## src/rtl/register_file_pkg.sv

```systemverilog
// rtl/register_file_pkg.sv - shared types and constants for the register file slice
package register_file_pkg;

  localparam int REG_NUM    = 32;
  localparam int DATA_WIDTH = 32;
  localparam int ADDR_WIDTH = 5;

  typedef logic [ADDR_WIDTH-1:0] RegAddr;
  typedef logic [DATA_WIDTH-1:0] BasicData;

  localparam RegAddr ZERO_REG = 5'd0;

  typedef struct packed {
    logic   isRdWrite;
    RegAddr rdAddr;
  } RDCtrl;

  // True when this cycle's writeback targets a real register at the given read address.
  function automatic logic wb_hits(input RegAddr addr, input RDCtrl ctrl);
    return ctrl.isRdWrite && (ctrl.rdAddr == addr) && (addr != ZERO_REG);
  endfunction

  function automatic logic wb_commits(input RDCtrl ctrl);
    return ctrl.isRdWrite && (ctrl.rdAddr != ZERO_REG);
  endfunction

endpackage

```

## src/rtl/register_file_reg_scoreboard.sv

```systemverilog
// rtl/register_file_reg_scoreboard.sv - pending-write busy bits with flush/clear/set priority
module reg_scoreboard #(
  parameter int REG_NUM = register_file_pkg::REG_NUM
) (
  input  logic                      clk,
  input  logic                      rst,
  input  logic                      flush,
  input  register_file_pkg::RDCtrl  rdCtrl,
  input  logic                      issueValid,
  input  register_file_pkg::RegAddr issueRdAddr,
  input  register_file_pkg::RegAddr rs1Addr,
  input  register_file_pkg::RegAddr rs2Addr,
  output logic                      rs1Busy,
  output logic                      rs2Busy
);
  import register_file_pkg::*;

  logic [REG_NUM-1:0] r_busy;
  logic [REG_NUM-1:0] w_busy_next;

  // Issue is applied after the writeback clear so a same-cycle reissue stays pending.
  always_comb begin
    w_busy_next = r_busy;
    if (flush) begin
      w_busy_next = '0;
    end else begin
      if (wb_commits(rdCtrl)) begin
        w_busy_next[rdCtrl.rdAddr] = 1'b0;
      end
      if (issueValid && (issueRdAddr != ZERO_REG)) begin
        w_busy_next[issueRdAddr] = 1'b1;
      end
    end
  end

  always_ff @(posedge clk) begin
    if (!rst) begin
      r_busy <= '0;
    end else begin
      r_busy <= w_busy_next;
    end
  end

  // A writeback landing this cycle satisfies the reader, so it is masked out.
  always_comb begin
    rs1Busy = rst && (rs1Addr != ZERO_REG) && r_busy[rs1Addr] && !wb_hits(rs1Addr, rdCtrl);
    rs2Busy = rst && (rs2Addr != ZERO_REG) && r_busy[rs2Addr] && !wb_hits(rs2Addr, rdCtrl);
  end

endmodule

```

## src/rtl/register_file.sv

```systemverilog
// rtl/register_file.sv - integer register file with write bypass and RAW scoreboard
module register_file #(
  parameter int REG_NUM    = register_file_pkg::REG_NUM,
  parameter int DATA_WIDTH = register_file_pkg::DATA_WIDTH
) (
  input  logic                      clk,
  input  logic                      rst,
  input  register_file_pkg::RegAddr rs1Addr,
  input  register_file_pkg::RegAddr rs2Addr,
  output logic [DATA_WIDTH-1:0]     rs1Data,
  output logic [DATA_WIDTH-1:0]     rs2Data,
  input  register_file_pkg::RDCtrl  rdCtrl,
  input  logic [DATA_WIDTH-1:0]     wData,
  input  logic                      issueValid,
  input  register_file_pkg::RegAddr issueRdAddr,
  input  logic                      flush,
  output logic                      rs1Busy,
  output logic                      rs2Busy
);
  import register_file_pkg::*;

  logic [DATA_WIDTH-1:0] r_regs [REG_NUM];

  // Entry 0 is never written; reads of x0 are forced to zero below.
  always_ff @(posedge clk) begin
    if (!rst) begin
      for (int i = 0; i < REG_NUM; i++) begin
        r_regs[i] <= '0;
      end
    end else if (wb_commits(rdCtrl)) begin
      r_regs[rdCtrl.rdAddr] <= wData;
    end
  end

  always_comb begin
    rs1Data = '0;
    if (rst && (rs1Addr != ZERO_REG)) begin
      rs1Data = wb_hits(rs1Addr, rdCtrl) ? wData : r_regs[rs1Addr];
    end
  end

  always_comb begin
    rs2Data = '0;
    if (rst && (rs2Addr != ZERO_REG)) begin
      rs2Data = wb_hits(rs2Addr, rdCtrl) ? wData : r_regs[rs2Addr];
    end
  end

  reg_scoreboard #(
    .REG_NUM(REG_NUM)
  ) u_scoreboard (
    .clk         (clk),
    .rst         (rst),
    .flush       (flush),
    .rdCtrl      (rdCtrl),
    .issueValid  (issueValid),
    .issueRdAddr (issueRdAddr),
    .rs1Addr     (rs1Addr),
    .rs2Addr     (rs2Addr),
    .rs1Busy     (rs1Busy),
    .rs2Busy     (rs2Busy)
  );

endmodule

```

## config.mk

```make
export PLATFORM = asap7
export DESIGN_NAME = register_file
export DESIGN_NICKNAME = d
export VERILOG_FILES = /design/src/rtl/register_file_pkg.sv /design/src/rtl/register_file_reg_scoreboard.sv /design/src/rtl/register_file.sv
export SDC_FILE = /design/constraint.sdc
export NUM_CORES = 2
export LEC_CHECK = 0
export BUFFER_PORTS_ARGS = -buffer_cell BUFx2_ASAP7_75t_R
export CAP_MARGIN = 30
export CORE_ASPECT_RATIO = 1.4
export CORE_UTILIZATION = 51
export CORNER = WC
export CTS_CLUSTER_DIAMETER = 8
export DETAILED_ROUTE_END_ITERATION = 8
export HOLD_SLACK_MARGIN = 2.0
export PLACE_DENSITY = 0.69
export REMOVE_ABC_BUFFERS = 1
export SETUP_SLACK_MARGIN = 15.0
export SLEW_MARGIN = 40
export SYNTH_ARGS = -nofsm -noshare
export SYNTH_HDL_FRONTEND = slang
export SYNTH_HIERARCHICAL = 1
export SYNTH_MINIMUM_KEEP_SIZE = 0
export SYNTH_SLANG_ARGS = --single-unit
```

## constraint.sdc

```tcl
# times in ps, capacitances in fF
create_clock -name clk -period 475 [get_ports clk]
set_input_delay 23.75 -clock clk [delete_from_list [all_inputs] [get_ports clk]]
set_output_delay 23.75 -clock clk [all_outputs]
set_load 1 [all_outputs]
```

==> impl_table.tex <==
\begin{tabular}{lr}
\hline
Metric & Value \\
\hline
\multicolumn{2}{l}{\textbf{Synth}} \\
Post-Syn Area & 894 um2 \\
Count of yosys warnings during synthesis & 33 \\
Share of synthesized cell area in and, or, nand and nor gates & 24.9\% \\
Share of synthesized flip-flops with an asynchronous set or reset & 0\% \\
Netlist cell types & 42 \\
Largest family of logic cells by synthesized area & compound AO/OA/AOI/OAI gates \\
Adder-cell share of the synthesized area & 0\% \\
Post-synthesis area per instance & 0.112 um2 \\
Commonest register cell after synthesis & DFFHQNx1 \\
Syn Inst Count & 7978 \\
Synthesis-stage register bit count & 1023 \\
Post-synthesis sequential area ratio & around 33\% \\
Post-synthesis compound-gate area fraction & 29.0\% \\
Parity-gate share of the synthesized area counting xor and xnor cells & 0.269\% \\
\multicolumn{2}{l}{\textbf{Outcome}} \\
Run status & finished with violations \\
Violations in the final reports & negative setup slack \\
\multicolumn{2}{l}{\textbf{STA}} \\
Unrepaired setup endpoints after global routing & true \\
Post-route clock period utilization & 123\% \\
Actual slew at the worst max-slew pin & 191 ps \\
Worst Slack Setup Final & -111 ps \\
Tmin final & 586 ps \\
Total count of hold-check failures in the final report & 0 \\
Post-route clock skew & 0 ps \\
Max Slew Vio Count & 0 \\
Sum of negative setup slack & -4709 ps \\
Number of setup violations in the final report & 66 \\
Relative max-transition margin & 40.3\% \\
Achievable frequency & roughly 1700 MHz \\
Worst-case hold slack & 7.63 ps \\
\multicolumn{2}{l}{\textbf{Detailed routing}} \\
M2 Routed Length & roughly 9.0 mm \\
Pre-Repair DR Iteration Count & 6 \\
Post-route antenna net violation count & 0 \\
Vias & about 81000 \\
Detailed-route vias per instance & just over 9 \\
Total wire length after detailed routing & 32.4 mm \\
Remaining DRCs & 0 \\
Average detailed-routed wire length per instance & about 3.7 um \\
Routed M4 length & 5.55 mm \\
WL M3 & about 16 mm \\
Drt initial violations & 2794 \\
\multicolumn{2}{l}{\textbf{Setup path}} \\
Cell at the slowest stage of the critical path & DFFHQNx1 \\
Required time of the critical path & 451 ps \\
Critical path type & reg2out \\
Cells traversed along the worst timing path & NAND2x1 > OA211x2 > OR3x1 > AO33x2 > OR4x1 > OA211x2 > BUFx3 \\
Slowest Stage Delay on Critical Path & between 90 and 100 ps \\
Type of destination of the critical path & output port \\
Launching element type of the critical path & flip-flop \\
Critical Path Most Common Cell & OA211x2 \\
Setup crit start & r\_regs[17][13]\$\_SDFFCE\_PN0P\_ \\
Reg2Reg Launch Point & r\_regs[26][18]\$\_SDFFCE\_PN0P\_ \\
Maximum fanout along the worst path & 3 \\
Endpoint arrival time on the critical path & between 500 and 600 ps \\
\multicolumn{2}{l}{\textbf{GRT}} \\
Global-route track usage on M4 & 6.11\% \\
Congestion Overflow GR & 0 \\
Busiest grt layer & M3 \\
Global Route Usage Sum & 19.2\% \\
Global-route wire length before repair & 44.1 mm \\
Global routing M2 resource utilization & 39.5\% \\
Vias in the first global route & 68130 \\
Pin count of the biggest net entering global routing & 100 \\
GRT M3 Usage & 41.5\% \\
\multicolumn{2}{l}{\textbf{Floorplanning}} \\
Ports placed on the boundary & 123 \\
Die area & 0.00193 mm2 \\
Standard-cell rows & 183 \\
Core outline area & 0.00174 mm2 \\
Effective utilization at floorplan & 51.2\% \\
Height of the die & 51.5 um \\
Horizontal die dimension & $\sim$37 um \\
\multicolumn{2}{l}{\textbf{Pwr}} \\
Leak & 13700 nW \\
Power Density & 4850 mW/mm2 \\
Peak supply drop & 0.00284 V \\
\multicolumn{2}{l}{\textbf{Clock network}} \\
Level count of the clock H-tree & 3 \\
Post-CTS clock slew at the launch and capture registers of the worst setup and hold paths & 22 ps \\
Worst-Skew Late Latency & 131 ps \\
CTS Buf Count & 66 \\
TritonCTS clock tree & built \\
Max clock buf depth & 3 \\
Root buf cell & BUFx16f \\
Clock Sink Count & 1023 \\
\multicolumn{2}{l}{\textbf{Cells and area}} \\
Layout overhead on the synthesized area & 10.7\% \\
Fin nets & 8367 \\
Most frequent cells in the layout & 1471 x AO21x1, 1058 x AND3x1, 1036 x INVx1, 1023 x DFFHQNx1, 738 x NAND2x1 \\
Post-layout instance count excluding filler cells & between 8000 and 9000 \\
Layout fillers & approximately 9300 \\
Share of post-route cells with drive strength above 1 & 27.3\% \\
Antenna diodes & 0 \\
Most common cell after layout, fill and taps aside & AO21x1 \\
Utilization of the core after routing & 56.7\% \\
\multicolumn{2}{l}{\textbf{Place}} \\
Post-detailed-placement half-perimeter wirelength & 20.9 mm \\
Count of placed standard cells including taps & around 8400 \\
Worst slack after detailed placement & -72.0 ps \\
Number of buffers added on ports & 122 \\
Routability Congestion & 0.642 \\
\multicolumn{2}{l}{\textbf{Flow run}} \\
Max Cap Viol & 0 \\
\multicolumn{2}{l}{\textbf{Worst hold path}} \\
Min-Delay Path Class & in2reg \\
Min-delay src & flush \\
\hline
\end{tabular}
report_power, final:
part           total (mW)  leakage (nW)  switching (mW)  internal [mW]
Sequential           2.05          2570         0.00972           2.03
Clock                2.08           788           0.833           1.24
Combinational       0.677         10400           0.379          0.288
Total                4.80         13700            1.22           3.56
what timing repair did:
| item | 4_1_cts | 5_1_grt |
|---|---|---|
| pin swaps | 222 | 102 |
| resized for setup | 102 | 16 |
| hold buffers | 90 | 13 |
| setup buffers | 139 | 39 |
| endpoints found under the hold margin | 610 | 71 |
| setup endpoints to repair | 66 | 66 |
final timing paths:
check	cells past startpoint	end	slack (ps)
max	7	rs1Data[13]	-111
min	7	u_scoreboard/r_busy[5]$_SDFF_PP0_	8
max reg2reg	5	r_regs[26][18]$_SDFFCE_PN0P_	201
min reg2reg	3	r_regs[8][12]$_SDFFCE_PN0P_	118
synthesized netlist by cell type (all sizes together), types with 3 or more instances:
| cell type | instances | share of area (%) |
|---|---|---|
| AOI21 | 27 | 0.35 |
| OA33 | 3 | 0.049 |
| OR2 | 37 | 0.36 |
| XNOR2 | 11 | 0.20 |
| NOR2 | 289 | 2.8 |
| AO22 | 28 | 0.41 |
| DFFHQN | 1023 | 33 |
| AO221 | 66 | 1.1 |
| XOR2 | 4 | 0.072 |
| AO33 | 3 | 0.049 |
| OA31 | 3 | 0.073 |
| AND3 | 1060 | 10 |
| AO21 | 1471 | 14 |
| INV | 1044 | 5.1 |
| AO32 | 61 | 0.80 |
| AOI211 | 4 | 0.078 |
| AOI221 | 3 | 0.069 |
| OR4 | 143 | 1.6 |
| BUF | 827 | 7.4 |
| AND2 | 98 | 0.96 |
| OA221 | 18 | 0.47 |
| OA211 | 701 | 9.1 |
| OA21 | 161 | 1.8 |
| OR5 | 5 | 0.065 |
| OR3 | 103 | 1.0 |
| AO222 | 5 | 0.098 |
| AND4 | 25 | 0.29 |
| AND5 | 13 | 0.17 |
| NAND2 | 738 | 7.2 |
logic make-up (layout without fill, tap and decap cells):
group                  count (synthesis)  count (layout)
AO/OA/AOI/OAI                       2557            2557
XOR/XNOR                              15              15
buffers and inverters               1871            2252
flip-flops                          1023            1023
AND/OR/NAND/NOR                     2512            2512
layout make-up:
class                   instances  area (um2)  share of cell area, %
inverters                    1044        45.9                   4.64
flip-flops and latches       1023         298                   30.2
repair buffers               1091         108                   10.9
well taps                     458        13.4                   1.35
clock inverters                28        6.87                  0.694
clock buffers                  89        32.4                   3.27
multi-input cells            5084         484                   49.0
through the flow:
stage	power (mW)	cell area [um2]
floorplan	2.40	828
global placement	2.73	918
detailed placement	2.74	923
CTS	4.76	980
global route	4.86	989
finish	4.80	989
routing by layer:
metal  vias to the layer above  part of all wire [%]
M7                           -                 0.059
M4                        1142                    17
M5                          45                   4.9
M1                       27952                     -
M3                        8428                    50
M6                           7                  0.13
M2                       43738                    28
state kept, by name, indices dropped and copies added, names as in the netlist:
signal and cells:
r_regs 992, u_scoreboard/r_busy 31
worst max-delay path: cells and delay by family, from the launching register on:
family	cells	cell delay, ps
AO/OA/AOI/OAI	3	174
AND/OR/NAND/NOR	3	134
flip-flops	1	93
buffers and inverters	1	29
Power figures use the tool's default switching activity.
